This run uses the ASAP7 PDK with modified .lib files. The gates' delay, capacitance and power values were changed, so the results differ from those of the original ASAP7. The other PDK files (.lef, .gds, wire RC) are unchanged.

[config.mk]
export PLATFORM = asap7
export DESIGN_NAME = regfile_scoreboard
export DESIGN_NICKNAME = d
export VERILOG_FILES = /design/src/rtl/regfile_scoreboard_pkg.sv /design/src/rtl/regfile_scoreboard_reg_scoreboard.sv /design/src/rtl/regfile_scoreboard.sv
export SDC_FILE = /design/constraint.sdc
export NUM_CORES = 2
export LEC_CHECK = 0
export BUFFER_PORTS_ARGS = -buffer_cell BUFx4_ASAP7_75t_R
export CELL_PAD_IN_SITES_DETAIL_PLACEMENT = 0
export CELL_PAD_IN_SITES_GLOBAL_PLACEMENT = 2
export CORE_MARGIN = 0.75
export CORE_UTILIZATION = 40
export CORNER = TC
export DETAILED_ROUTE_END_ITERATION = 8
export PLACE_DENSITY = 0.83
export SLEW_MARGIN = 40
export SYNTH_ARGS = -nofsm -noshare
export SYNTH_HDL_FRONTEND = slang
export SYNTH_SLANG_ARGS = --single-unit
export TC_NLDM_LIB_FILES = /design/modified/asap7sc7p5t_AO_RVT_TT_nldm_211120.lib /design/modified/asap7sc7p5t_INVBUF_RVT_TT_nldm_220122.lib /design/modified/asap7sc7p5t_OA_RVT_TT_nldm_211120.lib /design/modified/asap7sc7p5t_SIMPLE_RVT_TT_nldm_211120.lib /design/modified/asap7sc7p5t_SEQ_RVT_TT_nldm_220123.lib
[constraint.sdc]
# times in ps, capacitances in fF
create_clock -name clk -period 4830 [get_ports clk]
set_input_delay 483 -clock clk [delete_from_list [all_inputs] [get_ports clk]]
set_output_delay 483 -clock clk [all_outputs]
set_load 2 [all_outputs]
[src/rtl/regfile_scoreboard_pkg.sv]
// Shared widths, address type and helpers for the register file and its busy scoreboard.
package regfile_scoreboard_pkg;

    localparam int XLEN  = 32;
    localparam int NREGS = 32;
    localparam int AW    = 5;

    typedef logic [XLEN-1:0] xdata_t;
    typedef logic [AW-1:0]   raddr_t;

    localparam raddr_t REG_ZERO = '0;

    // One-hot select of a register; x0 never selects anything, so x0 can never be written or marked busy.
    function automatic logic [NREGS-1:0] reg_onehot(input raddr_t a);
        reg_onehot = '0;
        if (a != REG_ZERO) begin
            reg_onehot[a] = 1'b1;
        end
    endfunction

endpackage

[src/rtl/regfile_scoreboard_reg_scoreboard.sv]
// Per-register busy bits for pending loads: operand-ready and WAW hazard terms, set/clear with set priority.
module reg_scoreboard
    import regfile_scoreboard_pkg::*;
(
    input  logic   clk,
    input  logic   rst,
    input  raddr_t rs1_addr,
    input  raddr_t rs2_addr,
    input  logic   rs1_used,
    input  logic   rs2_used,
    input  logic   issue_valid,
    input  raddr_t issue_rd,
    input  logic   issue_pend,
    input  logic   wb_en,
    input  raddr_t wb_addr,
    input  logic   wb_clr,
    input  logic   stall,
    output logic   rs1_stall,
    output logic   rs2_stall,
    output logic   waw_stall
);

    logic [NREGS-1:0] r_busy;
    logic [NREGS-1:0] w_clr_vec;
    logic [NREGS-1:0] w_set_vec;

    assign w_clr_vec = (wb_en && wb_clr) ? reg_onehot(wb_addr) : '0;
    assign w_set_vec = (issue_valid && issue_pend && !stall) ? reg_onehot(issue_rd) : '0;

    // A retiring load makes its register ready in the same cycle, matching the bypass on the data path.
    assign rs1_stall = rs1_used && r_busy[rs1_addr] && !w_clr_vec[rs1_addr];
    assign rs2_stall = rs2_used && r_busy[rs2_addr] && !w_clr_vec[rs2_addr];
    assign waw_stall = issue_valid && issue_pend && (issue_rd != REG_ZERO)
                       && r_busy[issue_rd] && !w_clr_vec[issue_rd];

    always_ff @(posedge clk or posedge rst) begin
        if (rst) begin
            r_busy <= '0;
        end else begin
            r_busy <= (r_busy & ~w_clr_vec) | w_set_vec;
        end
    end

endmodule

[src/rtl/regfile_scoreboard.sv]
// 32x32 register file with x0 hardwired to zero, writeback bypass to ID operands,
// and a stall output driven by the load-busy scoreboard.
module regfile_scoreboard
    import regfile_scoreboard_pkg::*;
(
    input  logic   clk,
    input  logic   rst,
    input  raddr_t rs1_addr,
    input  raddr_t rs2_addr,
    input  logic   rs1_used,
    input  logic   rs2_used,
    output xdata_t rs1_data,
    output xdata_t rs2_data,
    input  logic   issue_valid,
    input  raddr_t issue_rd,
    input  logic   issue_pend,
    input  logic   wb_en,
    input  raddr_t wb_addr,
    input  xdata_t wb_data,
    input  logic   wb_clr,
    output logic   stall
);

    xdata_t r_regs [NREGS];
    logic   w_rs1_stall;
    logic   w_rs2_stall;
    logic   w_waw_stall;

    always_ff @(posedge clk or posedge rst) begin
        if (rst) begin
            for (int i = 0; i < NREGS; i++) begin
                r_regs[i] <= '0;
            end
        end else if (wb_en && (wb_addr != REG_ZERO)) begin
            r_regs[wb_addr] <= wb_data;
        end
    end

    always_comb begin
        rs1_data = r_regs[rs1_addr];
        if (rs1_addr == REG_ZERO) begin
            rs1_data = '0;
        end else if (wb_en && (wb_addr == rs1_addr)) begin
            rs1_data = wb_data;
        end
    end

    always_comb begin
        rs2_data = r_regs[rs2_addr];
        if (rs2_addr == REG_ZERO) begin
            rs2_data = '0;
        end else if (wb_en && (wb_addr == rs2_addr)) begin
            rs2_data = wb_data;
        end
    end

    assign stall = w_rs1_stall || w_rs2_stall || w_waw_stall;

    // stall feeds back only into the busy-set enable, never into the hazard terms themselves.
    reg_scoreboard u_sb (
        .clk         (clk),
        .rst         (rst),
        .rs1_addr    (rs1_addr),
        .rs2_addr    (rs2_addr),
        .rs1_used    (rs1_used),
        .rs2_used    (rs2_used),
        .issue_valid (issue_valid),
        .issue_rd    (issue_rd),
        .issue_pend  (issue_pend),
        .wb_en       (wb_en),
        .wb_addr     (wb_addr),
        .wb_clr      (wb_clr),
        .stall       (stall),
        .rs1_stall   (w_rs1_stall),
        .rs2_stall   (w_rs2_stall),
        .waw_stall   (w_waw_stall)
    );

endmodule

[asap7_excerpts/config.mk]
# From asap7/config.mk (excerpt)
# A value set with ?= is a default, which the design's own settings replace.
export DONT_USE_CELLS          = *x1p*_ASAP7* *xp*_ASAP7*
export DONT_USE_CELLS          += SDF* ICG*
export IO_PLACER_H             ?= M4
export IO_PLACER_V             ?= M5
export MIN_ROUTING_LAYER       ?= M2
export MIN_CLK_ROUTING_LAYER   ?= M4
export MAX_ROUTING_LAYER       ?= M7
[asap7_excerpts/tech.lef]
# From asap7/lef/asap7_tech_1x_201209.lef (excerpt)
LAYER M1
  TYPE ROUTING ;
  DIRECTION VERTICAL ;
  PITCH 0.036 ;
  WIDTH 0.018 ;
END M1
LAYER M2
  TYPE ROUTING ;
  DIRECTION HORIZONTAL ;
  WIDTH 0.018 ;
  PITCH 0.045 0.036 ;
END M2
LAYER M3
  TYPE ROUTING ;
  DIRECTION VERTICAL ;
  PITCH 0.036 ;
  WIDTH 0.018 ;
END M3
LAYER M4
  TYPE ROUTING ;
  DIRECTION HORIZONTAL ;
  PITCH 0.048 ;
  WIDTH 0.024 ;
END M4
LAYER M5
  TYPE ROUTING ;
  DIRECTION VERTICAL ;
  PITCH 0.048 ;
  WIDTH 0.024 ;
END M5
LAYER M6
  TYPE ROUTING ;
  DIRECTION HORIZONTAL ;
  PITCH 0.064 ;
  WIDTH 0.032 ;
END M6
LAYER M7
  TYPE ROUTING ;
  DIRECTION VERTICAL ;
  PITCH 0.064 ;
  WIDTH 0.032 ;
  TYPE ROUTING ;
  DIRECTION VERTICAL ;
END M7
# From asap7/lef/asap7sc7p5t_28_R_1x_220121a.lef (excerpt)
SITE asap7sc7p5t
  CLASS CORE ;
  SIZE 0.054 BY 0.270 ;
END asap7sc7p5t
[asap7_excerpts/setRC.tcl]
# From asap7/setRC.tcl (excerpt)
# Resistance in kohm and capacitance in fF, per um of wire. Final timing uses extracted values instead.
set_layer_rc -layer M2 -resistance 4.62311E-02 -capacitance 1.84542E-01
set_layer_rc -layer M3 -resistance 3.63251E-02 -capacitance 1.53955E-01
set_layer_rc -layer M4 -resistance 2.03083E-02 -capacitance 1.89434E-01
set_layer_rc -layer M5 -resistance 1.93005E-02 -capacitance 1.71593E-01
set_layer_rc -layer M6 -resistance 1.18619E-02 -capacitance 1.76146E-01
set_layer_rc -layer M7 -resistance 1.25311E-02 -capacitance 1.47030E-01
set_wire_rc -signal -resistance 3.23151E-02 -capacitance 1.73323E-01
set_wire_rc -clock -resistance 5.13971E-02 -capacitance 1.44549E-01
[asap7_excerpts/modified/cells.lib]
/* modified .lib (not the original values) */
/* An excerpt, not the whole library; the values are the modified ones that the flow read. It holds,
   for a selection of cell families, the type with the most total area after synthesis. It also
   covers part of the worst setup path after layout. Delay tables are given for some arcs of that
   path, cut to the rows and columns near its slews and loads. Where several tables fit an arc's
   edges, the slowest sets its delay; tables that set no delay on this path are left out. The other
   tables are samples, cut to their first index points. Units and nominal conditions, the same in
   each file, are given once. Everything else is left out. */
/* /design/modified/asap7sc7p5t_AO_RVT_TT_nldm_211120.lib (modified) */
library (asap7sc7p5t_AO_RVT_TT_nldm_211120) {
  delay_model : table_lookup;
  capacitive_load_unit (1,ff);
  leakage_power_unit : "1pW";
  time_unit : "1ps";
  voltage_unit : "1V";
  nom_voltage : 0.7;
  lu_table_template (delay_template_7x7_x1) {
    variable_1 : input_net_transition;
    variable_2 : total_output_net_capacitance;
  }
  cell (AO21x1_ASAP7_75t_R) {
    area : 0.08748;
    leakage_power () {
      value : 83.7198;
    }
    pin (Y) {
      direction : output;
      function : "(A1 * A2) + (B)";
      timing () {
        related_pin : "B";
        timing_sense : positive_unate;
        timing_type : combinational;
        when : "(!A1 * A2)";
        cell_fall (delay_template_7x7_x1) {
          index_1 ("10, 20, 40");
          index_2 ("2.88, 5.76");
          values ( \
            "35.8406, 47.2603", \
            "38.8465, 50.2747", \
            "44.1709, 55.6568" \
          );
        }
      }
    }
    pin (A1) {
      direction : input;
      capacitance : 0.600507;
      rise_capacitance : 0.600507;
      fall_capacitance : 0.591277;
    }
    pin (A2) {
      direction : input;
      capacitance : 0.615622;
      rise_capacitance : 0.615622;
      fall_capacitance : 0.615179;
    }
    pin (B) {
      direction : input;
      capacitance : 0.616396;
      rise_capacitance : 0.609671;
      fall_capacitance : 0.616396;
    }
  }
}
/* /design/modified/asap7sc7p5t_INVBUF_RVT_TT_nldm_220122.lib (modified) */
library (asap7sc7p5t_INVBUF_RVT_TT_nldm_211120) {
  lu_table_template (delay_template_7x7_x1) {
    variable_1 : input_net_transition;
    variable_2 : total_output_net_capacitance;
  }
  cell (BUFx12_ASAP7_75t_R) {
    area : 0.23328;
    pin (Y) {
      direction : output;
      function : "A";
      timing () {
        related_pin : "A";
        timing_sense : positive_unate;
        timing_type : combinational;
        cell_fall (delay_template_7x7_x1) {
          index_1 ("5, 10");
          index_2 ("11.52, 23.04, 46.08");
          values ( \
            "40.2076, 47.0815, 58.655", \
            "43.0963, 49.8677, 61.4395" \
          );
        }
      }
    }
    pin (A) {
      direction : input;
      capacitance : 1.22801;
      rise_capacitance : 1.22801;
      fall_capacitance : 1.22772;
    }
  }
  cell (BUFx2_ASAP7_75t_R) {
    area : 0.0729;
    leakage_power () {
      value : 55.9347;
    }
    pin (Y) {
      direction : output;
      function : "A";
    }
    pin (A) {
      direction : input;
      capacitance : 0.544965;
      rise_capacitance : 0.544965;
      fall_capacitance : 0.544915;
    }
  }
  cell (BUFx3_ASAP7_75t_R) {
    area : 0.08748;
    pin (Y) {
      direction : output;
      function : "A";
      timing () {
        related_pin : "A";
        timing_sense : positive_unate;
        timing_type : combinational;
        cell_fall (delay_template_7x7_x1) {
          index_1 ("40, 80");
          index_2 ("23.04, 46.08");
          values ( \
            "81.5957, 119.6", \
            "95.7737, 133.794" \
          );
        }
      }
    }
    pin (A) {
      direction : input;
      capacitance : 0.642182;
      rise_capacitance : 0.642182;
      fall_capacitance : 0.642157;
    }
  }
  cell (BUFx4_ASAP7_75t_R) {
    area : 0.10206;
    pin (Y) {
      direction : output;
      function : "A";
      timing () {
        related_pin : "A";
        timing_sense : positive_unate;
        timing_type : combinational;
        cell_fall (delay_template_7x7_x1) {
          index_1 ("10, 20");
          index_2 ("2.88, 5.76, 11.52");
          values ( \
            "42.399, 47.9093, 56.9372", \
            "47.8382, 53.3675, 62.3996" \
          );
        }
      }
    }
    pin (A) {
      direction : input;
      capacitance : 0.549526;
      rise_capacitance : 0.549526;
      fall_capacitance : 0.549366;
    }
  }
  cell (INVx1_ASAP7_75t_R) {
    area : 0.04374;
    leakage_power () {
      value : 20.4635;
    }
    pin (Y) {
      direction : output;
      function : "!A";
      timing () {
        related_pin : "A";
        timing_sense : negative_unate;
        timing_type : combinational;
        cell_rise (delay_template_7x7_x1) {
          index_1 ("5, 10");
          index_2 ("0.72, 1.44");
          values ( \
            "10.2226, 14.5651", \
            "12.8751, 17.1915" \
          );
        }
      }
    }
    pin (A) {
      direction : input;
      capacitance : 0.619928;
      rise_capacitance : 0.619928;
      fall_capacitance : 0.619647;
    }
  }
}
/* /design/modified/asap7sc7p5t_OA_RVT_TT_nldm_211120.lib (modified) */
library (asap7sc7p5t_OA_RVT_TT_nldm_211120) {
  lu_table_template (delay_template_7x7_x1) {
    variable_1 : input_net_transition;
    variable_2 : total_output_net_capacitance;
  }
  power_lut_template (power_template_7x7_x1) {
    variable_1 : input_transition_time;
    variable_2 : total_output_net_capacitance;
  }
  cell (OA211x2_ASAP7_75t_R) {
    area : 0.11664;
    leakage_power () {
      value : 98.2365;
    }
    pin (Y) {
      direction : output;
      function : "(A1 * B * C) + (A2 * B * C)";
      timing () {
        related_pin : "B";
        timing_sense : positive_unate;
        timing_type : combinational;
        when : "(A1 * A2 * C)";
        cell_fall (delay_template_7x7_x1) {
          index_1 ("20, 40, 80");
          index_2 ("1.44, 2.88, 5.76");
          values ( \
            "36.1222, 39.7431, 45.5333", \
            "42.955, 46.528, 52.364", \
            "55.4918, 59.1639, 64.9755" \
          );
        }
      }
      internal_power () {
        related_pin : "C";
        when : "(!A1 * A2 * B)";
        rise_power (power_template_7x7_x1) {
          index_1 ("5, 10");
          index_2 ("1.44, 2.88, 5.76");
          values ( \
            "0.1861, 0.192213, 0.200023", \
            "0.184151, 0.190401, 0.198748" \
          );
        }
      }
    }
    pin (A1) {
      direction : input;
      capacitance : 0.497854;
      rise_capacitance : 0.492785;
      fall_capacitance : 0.497854;
    }
    pin (A2) {
      direction : input;
      capacitance : 0.527246;
      rise_capacitance : 0.526984;
      fall_capacitance : 0.527246;
    }
    pin (B) {
      direction : input;
      capacitance : 0.401688;
      rise_capacitance : 0.401688;
      fall_capacitance : 0.3953;
    }
    pin (C) {
      direction : input;
      capacitance : 0.412543;
      rise_capacitance : 0.412543;
      fall_capacitance : 0.403773;
    }
  }
}
/* /design/modified/asap7sc7p5t_SIMPLE_RVT_TT_nldm_211120.lib (modified) */
library (asap7sc7p5t_SIMPLE_RVT_TT_nldm_211120) {
  lu_table_template (delay_template_7x7_x1) {
    variable_1 : input_net_transition;
    variable_2 : total_output_net_capacitance;
  }
  power_lut_template (power_template_7x7_x1) {
    variable_1 : input_transition_time;
    variable_2 : total_output_net_capacitance;
  }
  cell (AND3x1_ASAP7_75t_R) {
    area : 0.08748;
    leakage_power () {
      value : 37.2812;
    }
    pin (Y) {
      direction : output;
      function : "(A * B * C)";
      timing () {
        related_pin : "B";
        timing_sense : positive_unate;
        timing_type : combinational;
        cell_fall (delay_template_7x7_x1) {
          index_1 ("20, 40");
          index_2 ("1.44, 2.88");
          values ( \
            "35.0041, 42.6403", \
            "43.1268, 50.9354" \
          );
        }
      }
    }
    pin (A) {
      direction : input;
      capacitance : 0.754886;
      rise_capacitance : 0.754051;
      fall_capacitance : 0.754886;
    }
    pin (B) {
      direction : input;
      capacitance : 0.707859;
      rise_capacitance : 0.707859;
      fall_capacitance : 0.692609;
    }
    pin (C) {
      direction : input;
      capacitance : 0.706931;
      rise_capacitance : 0.706931;
      fall_capacitance : 0.690275;
    }
  }
  cell (NAND2x1_ASAP7_75t_R) {
    area : 0.08748;
    leakage_power () {
      value : 35.5818;
    }
    pin (Y) {
      direction : output;
      function : "(!A) + (!B)";
      timing () {
        related_pin : "A";
        timing_sense : negative_unate;
        timing_type : combinational;
        cell_rise (delay_template_7x7_x1) {
          index_1 ("5, 10");
          index_2 ("0.72, 1.44");
          values ( \
            "13.4902, 17.3437", \
            "15.7203, 19.7002" \
          );
        }
      }
      internal_power () {
        related_pin : "B";
        rise_power (power_template_7x7_x1) {
          index_1 ("5, 10");
          index_2 ("0.72, 1.44, 2.88");
          values ( \
            "0.242369, 0.25201, 0.259819", \
            "0.232834, 0.240388, 0.249125" \
          );
        }
      }
    }
    pin (A) {
      direction : input;
      capacitance : 0.960478;
      rise_capacitance : 0.960478;
      fall_capacitance : 0.925352;
    }
    pin (B) {
      direction : input;
      capacitance : 0.960621;
      rise_capacitance : 0.959178;
      fall_capacitance : 0.960621;
    }
  }
  cell (NOR2x1_ASAP7_75t_R) {
    area : 0.08748;
    leakage_power () {
      value : 54.9821;
    }
    pin (Y) {
      direction : output;
      function : "(!A * !B)";
      timing () {
        related_pin : "A";
        timing_sense : negative_unate;
        timing_type : combinational;
        cell_rise (delay_template_7x7_x1) {
          index_1 ("5, 10, 20");
          index_2 ("0.72, 1.44, 2.88");
          values ( \
            "13.9592, 18.179, 26.4922", \
            "16.2207, 20.4739, 28.8302", \
            "19.8113, 24.544, 32.9452" \
          );
        }
      }
    }
    pin (A) {
      direction : input;
      capacitance : 0.921251;
      rise_capacitance : 0.886644;
      fall_capacitance : 0.921251;
    }
    pin (B) {
      direction : input;
      capacitance : 0.935806;
      rise_capacitance : 0.935806;
      fall_capacitance : 0.933533;
    }
  }
  cell (OR3x1_ASAP7_75t_R) {
    area : 0.08748;
    leakage_power () {
      value : 39.5146;
    }
    pin (Y) {
      direction : output;
      function : "(A) + (B) + (C)";
      timing () {
        related_pin : "C";
        timing_sense : positive_unate;
        timing_type : combinational;
        cell_fall (delay_template_7x7_x1) {
          index_1 ("5, 10, 20");
          index_2 ("0.72, 1.44, 2.88");
          values ( \
            "46.135, 52.0339, 61.8375", \
            "47.9721, 53.9068, 63.7246", \
            "51.4181, 57.3446, 67.1218" \
          );
        }
      }
    }
    pin (A) {
      direction : input;
      capacitance : 0.709811;
      rise_capacitance : 0.709811;
      fall_capacitance : 0.707294;
    }
    pin (B) {
      direction : input;
      capacitance : 0.663674;
      rise_capacitance : 0.650092;
      fall_capacitance : 0.663674;
    }
    pin (C) {
      direction : input;
      capacitance : 0.664018;
      rise_capacitance : 0.649168;
      fall_capacitance : 0.664018;
    }
  }
  cell (TIEHIx1_ASAP7_75t_R) {
    area : 0.04374;
    leakage_power () {
      value : 0.42088;
    }
    pin (H) {
      direction : output;
      function : "1";
    }
  }
  cell (XNOR2x2_ASAP7_75t_R) {
    area : 0.16038;
    leakage_power () {
      value : 111.172;
    }
    pin (Y) {
      direction : output;
      function : "(A * B) + (!A * !B)";
      timing () {
        related_pin : "A";
        timing_sense : positive_unate;
        timing_type : combinational;
        when : "B";
        cell_rise (delay_template_7x7_x1) {
          index_1 ("5, 10, 20");
          index_2 ("1.44, 2.88, 5.76");
          values ( \
            "23.2379, 27.1596, 33.8944", \
            "24.4631, 28.3843, 35.1205", \
            "26.8487, 30.757, 37.4681" \
          );
        }
      }
    }
    pin (A) {
      direction : input;
      capacitance : 1.04074;
      rise_capacitance : 1.03618;
      fall_capacitance : 1.04074;
    }
    pin (B) {
      direction : input;
      capacitance : 1.00617;
      rise_capacitance : 1.00617;
      fall_capacitance : 0.894274;
    }
  }
}
/* /design/modified/asap7sc7p5t_SEQ_RVT_TT_nldm_220123.lib (modified) */
library (asap7sc7p5t_SEQ_RVT_TT_nldm_220123) {
  lu_table_template (delay_template_7x7) {
    variable_1 : input_net_transition;
    variable_2 : total_output_net_capacitance;
  }
  power_lut_template (passive_power_template_7x1) {
    variable_1 : input_transition_time;
  }
  cell (DFFASRHQNx1_ASAP7_75t_R) {
    area : 0.37908;
    leakage_power () {
      value : 178.904;
    }
    pin (QN) {
      direction : output;
      function : "IQN";
      timing () {
        related_pin : "CLK";
        timing_sense : non_unate;
        timing_type : rising_edge;
        cell_rise (delay_template_7x7) {
          index_1 ("5, 10");
          index_2 ("0.72, 1.44, 2.88");
          values ( \
            "75.3904, 83.0147, 95.5524", \
            "77.9257, 85.5475, 98.0937" \
          );
        }
      }
    }
    pin (CLK) {
      direction : input;
      capacitance : 0.453641;
      rise_capacitance : 0.453641;
      fall_capacitance : 0.451874;
      internal_power () {
        when : "(!D * !RESETN * !SETN * !QN)";
        rise_power (passive_power_template_7x1) {
          index_1 ("5, 10");
          values ( \
            "0.395181, 0.39088" \
          );
        }
      }
    }
    pin (D) {
      direction : input;
      capacitance : 0.550445;
      rise_capacitance : 0.550445;
      fall_capacitance : 0.54758;
    }
    pin (RESETN) {
      direction : input;
      capacitance : 0.724994;
      rise_capacitance : 0.724994;
      fall_capacitance : 0.722578;
    }
    pin (SETN) {
      direction : input;
      capacitance : 1.05786;
      rise_capacitance : 1.0557;
      fall_capacitance : 1.05786;
    }
    ff (IQN,IQNN) {
      clear : "!SETN";
      clocked_on : "CLK";
      next_state : "!D";
      preset : "!RESETN";
    }
  }
}
# results with the modified .lib
======== The excerpt's cells in the synthesized netlist ========
instances and area
  cell              number  total area (um^2)
  DFFASRHQNx1       1023    387.799
  NAND2x1           1519    132.882
  OA211x2           998     116.407
  AO21x1            735     64.298
  BUFx2             802     58.466
  OR3x1             290     25.369
  INVx1             529     23.138
  AND3x1            105     9.185
  NOR2x1            83      7.261
  XNOR2x2           11      1.764
  BUFx3             11      0.962
  TIEHIx1           1       0.044
  other types (26)  1534    160.293
  all cells         7641    987.868

======== Cell delays on the worst setup path of the routed design ========
Extracted parasitics: loads include the wires, and delays are computed at the effective capacitance, not at the whole load.
start of the path
  path type ............................... input-to-output
  input arrival ........................... 483.0 ps
arc by arc
  cell     timing arc  edge in and out  wire delay to the input (ps)  input transition (ps)  output load (fF)  cell delay (ps)
  BUFx12   A -> Y      fall -> fall     0.1                           0.3                    42.89             47.7
  BUFx6f   A -> Y      fall -> fall     12.5                          71.5                   2.64              51.0
  BUFx16f  A -> Y      fall -> fall     0.3                           15.6                   32.63             38.1
  BUFx16f  A -> Y      fall -> fall     21.8                          76.8                   27.89             64.1
  BUFx3    A -> Y      fall -> fall     7.9                           45.0                   33.60             94.0
  BUFx6f   A -> Y      fall -> fall     15.1                          141.2                  14.38             79.5
  BUFx16f  A -> Y      fall -> fall     0.7                           40.1                   24.64             52.3
  OA211x2  B -> Y      fall -> fall     8.6                           41.3                   0.75              41.6
  OR3x1    C -> Y      fall -> fall     0.1                           15.1                   0.90              51.2
  AND3x1   B -> Y      fall -> fall     0.1                           27.3                   1.65              39.0
  OR4x1    B -> Y      fall -> fall     0.4                           25.7                   1.25              69.0
  OA211x2  B -> Y      fall -> fall     0.3                           29.8                   0.97              38.3
  AO21x1   B -> Y      fall -> fall     0.1                           16.6                   3.27              38.9
  AND2x2   B -> Y      fall -> fall     1.1                           35.2                   1.10              44.5
  BUFx4    A -> Y      fall -> fall     0.1                           17.9                   2.17              45.3
at the end point
  data arrival time ....................... 1346.8 ps
  data required time ...................... 4347.0 ps
  slack ................................... 3000.2 ps

# results with the modified .lib
==> results_dict.tcl <==
set metrics [dict create \
    outcome "finished clean" \
    arrival_ps 1347 \
    worstSetupEndpointType "output pin" \
    holdWs_ps 94.1 \
    synthMostInstantiatedCell "NAND2x1" \
    dpl_cell_area_mm2 0.00104 \
    grt_max_degree 78 \
    routed_wl_um 36100 \
    core_area_mm2 0.00245 \
    drt_iter0_drc 2593 \
    start_util_pct 40.2 \
    report.final.slew_viol_count 0 \
    crit_top_cell "BUFx16f" \
    maxCapViolations 0 \
    cts.sinks 1023 \
    timing.rr.start "u_sb.r_busy[22]" \
    worstHoldPathType "reg2reg" \
    cp_max_fo 42 \
    vdd_drop_max_mv 0.537 \
    rsz0062_at_grt "false" \
    synth_common_cells "NAND2x1 (1,519), OA21x2 (1,128), DFFASRHQNx1 (1,023), OA211x2 (998), BUFx2 (802)" \
    hold_path_depth 2 \
    rows 183 \
    drt.antenna.violating_nets 0 \
    crit_family "buffers and inverters" \
    gp_congestion 0.588 \
    startpoint_type "input port" \
    antennaDiodeCount 0 \
    cts_tree "built" \
    synth.top_cell.area_share_pct 39.3 \
    area_growth_pct 11.1 \
    gr-total-overflow 0 \
    ys_seq_elements 1023 \
    cts_resized 0 \
    cts_made_buffers 60 \
    fin_crit_ps 1830 \
    slew-limit-headroom_pct 33.3 \
    grt_pass1_wl_um 48900 \
    route.detailed.drc 0 \
    grt_pass1_vias 67800 \
    crit_path_top_delay_cell "BUFx3" \
    max_freq_mhz 547 \
    max_stage_delay_ps 94 \
    cts_setup_buffers 0 \
    htree_levels 2 \
    cts-root-buf "BUFx16f" \
    track_usage_pct 15.9 \
    finalCritPeriodShare_pct 37.9 \
    cts_buffer_depth 3 \
    syn_inst 7641 \
    dp_worst_setup_slack_ps 3044 \
    die_x_um 51.2 \
    finalSetupViolCount 0 \
    syn_area_um2 988 \
    via_per_inst 9.52 \
    dr_total_vias 85000 \
    yosysTopAreaCell "DFFASRHQNx1" \
    wl_per_cell_um 4.04 \
    layout.nets 8485 \
    cp_num_buf_inv 8 \
    ys.flop_type "DFFASRHQNx1" \
    power_leakage_uw 0.438 \
    reg2reg_depth 9 \
    dp_hpwl_um 22200 \
    p_per_area_mw_per_mm2 947 \
    yosys-top-cells-area "DFFASRHQNx1 (39%), NAND2x1 (13%), OA211x2 (12%), OA21x2 (12%), AO21x1 (6.5%)" \
    layout_setup_ws_ps 3000 \
    ys_types 38 \
    tightest_slew_ps 213 \
    rr_endpoint "u_sb.r_busy[3]" \
    design.die.area_mm2 0.00262 \
    ys_seq_area_share_pct 39.3 \
    fin_util_pct 44.7 \
    final.setup_skew_ps 7.46 \
    hold-path-endpoint "r_regs[875]" \
    hold_buffers 0 \
    design_area_mm2 0.00110 \
    clk_latency_ps 163 \
    first_pass_iters 5 \
    worst-setup-path-type "in2out" \
    dieHeight_um 51.2 \
    worstPathRequired_ps 4347 \
    tns_ps 0 \
    hp-start "r_regs[875]" \
    cp_cell_sequence "BUFx12 > BUFx6f > BUFx16f > BUFx16f > BUFx3 > BUFx6f > BUFx16f > OA211x2 > OR3x1 > AND3x1 > OR4x1 > OA211x2 > AO21x1 > AND2x2 > BUFx4" \
    hold_viol_final 0 \
    path_clk_slew_ps 27 \
    r2r_setup_slack_ps 4259 \
    drive_gt1_share_pct 34.4 \
    io_buffers 124 \
    avgSynthCellArea_um2 0.129 \
    ys_warn_count 1 \
    synthArstFlopShare_pct 100 \
    ioPinCount 125 \
]
-- cells by family after synthesis --
kind of cell / Yosys count / synth area share, %
AO/OA/AOI/OAI: 3036 / 32.3
XOR/XNOR: 12 / 0.195
buffers and inverters: 1345 / 8.39
flip-flops: 1023 / 39.3
other: 1 / 0.00443
AND/OR/NAND/NOR: 2224 / 19.9
-- cell usage in the layout, fill, tap and decap left out, types with 9 or more instances in the layout --
cell	synthesis	final
INVx3	0	9
OR2x2	39	39
AND2x2	87	87
BUFx4f	1	10
DFFASRHQNx1	1023	1023
BUFx24	0	57
BUFx2	802	11
BUFx16f	0	61
BUFx12f	0	25
BUFx4	0	130
OA211x2	998	998
INVx4	0	10
TIEHIx1	1	1023
AND3x1	105	105
OA21x2	1128	1128
BUFx8	0	14
AO32x1	31	31
BUFx10	0	37
BUFx12	0	27
AO21x1	735	735
AOI21x1	20	20
OR4x1	59	59
OAI22x1	24	24
INVx1	529	517
BUFx6f	1	86
NAND2x1	1519	1519
XNOR2x2	11	11
BUFx3	11	149
NOR2x1	83	83
OR3x1	290	290
AND4x1	30	30
OAI21x1	37	37
AO221x1	39	39
-- area by class of cell --
cell class	instances	area (um2)
clock buffer	94	31.0
clock inverter	19	2.10
fill	12300	1360
inverter	530	23.7
multi-input combinational	5272	517
sequential	1023	388
tap	458	13.4
tie	1023	44.7
timing repair buffer	515	77.4
-- flip-flops by register name (all words and copies together), names as in the netlist --
register	count
r_regs	992
u_sb.r_busy	31
-- worst register-to-register path: stages, from the launching register on --
cell and delay [ps]:
DFFASRHQNx1 123, NAND2x1 22, OA21x2 23, AND3x1 27, OR5x1 89, OAI21x1 13
AO221x1 37, BUFx3 80, AND5x1 101, AO22x2 30
-- power by group --
part,internal [uW],total [uW],switching [uW]
Combinational,180,316,135
Sequential,442,485,42.5
Clock,141,239,98.0
Total,763,1040,276
-- metrics by stage --
step	cells	total power [uW]
floorplan	8663	791
global placement	8637	796
detailed placement	8741	801
CTS	8854	1030
global route	8934	1060
finish	8934	1040
-- worst max path at each step --
stage                               to  slack [ps]   startpoint  cells after the start
after global routing      rs1_data[24]        3002  rs1_addr[1]                     15
after CTS                 rs1_data[19]        3021  rs1_addr[0]                     15
after floorplan              r_regs[0]         238          rst                      1
final                     rs1_data[24]        3000  rs1_addr[1]                     15
after global placement    rs1_data[11]        3001  rs1_addr[0]                     13
after detailed placement  rs2_data[23]        3044  rs2_addr[1]                     12
-- routing by layer --
layer / wire (um) / up-vias / global-route usage [%]
M5: 934 / 16 / 2.75
M7: 37 / - / 0.118
M3: 17500 / 8191 / 32.6
M2: 12200 / 49200 / 37.6
M4: 5380 / 628 / 4.65
M1: - / 27000 / -
M6: 14 / 6 / 0.0118
Power figures use the tool's default switching activity.
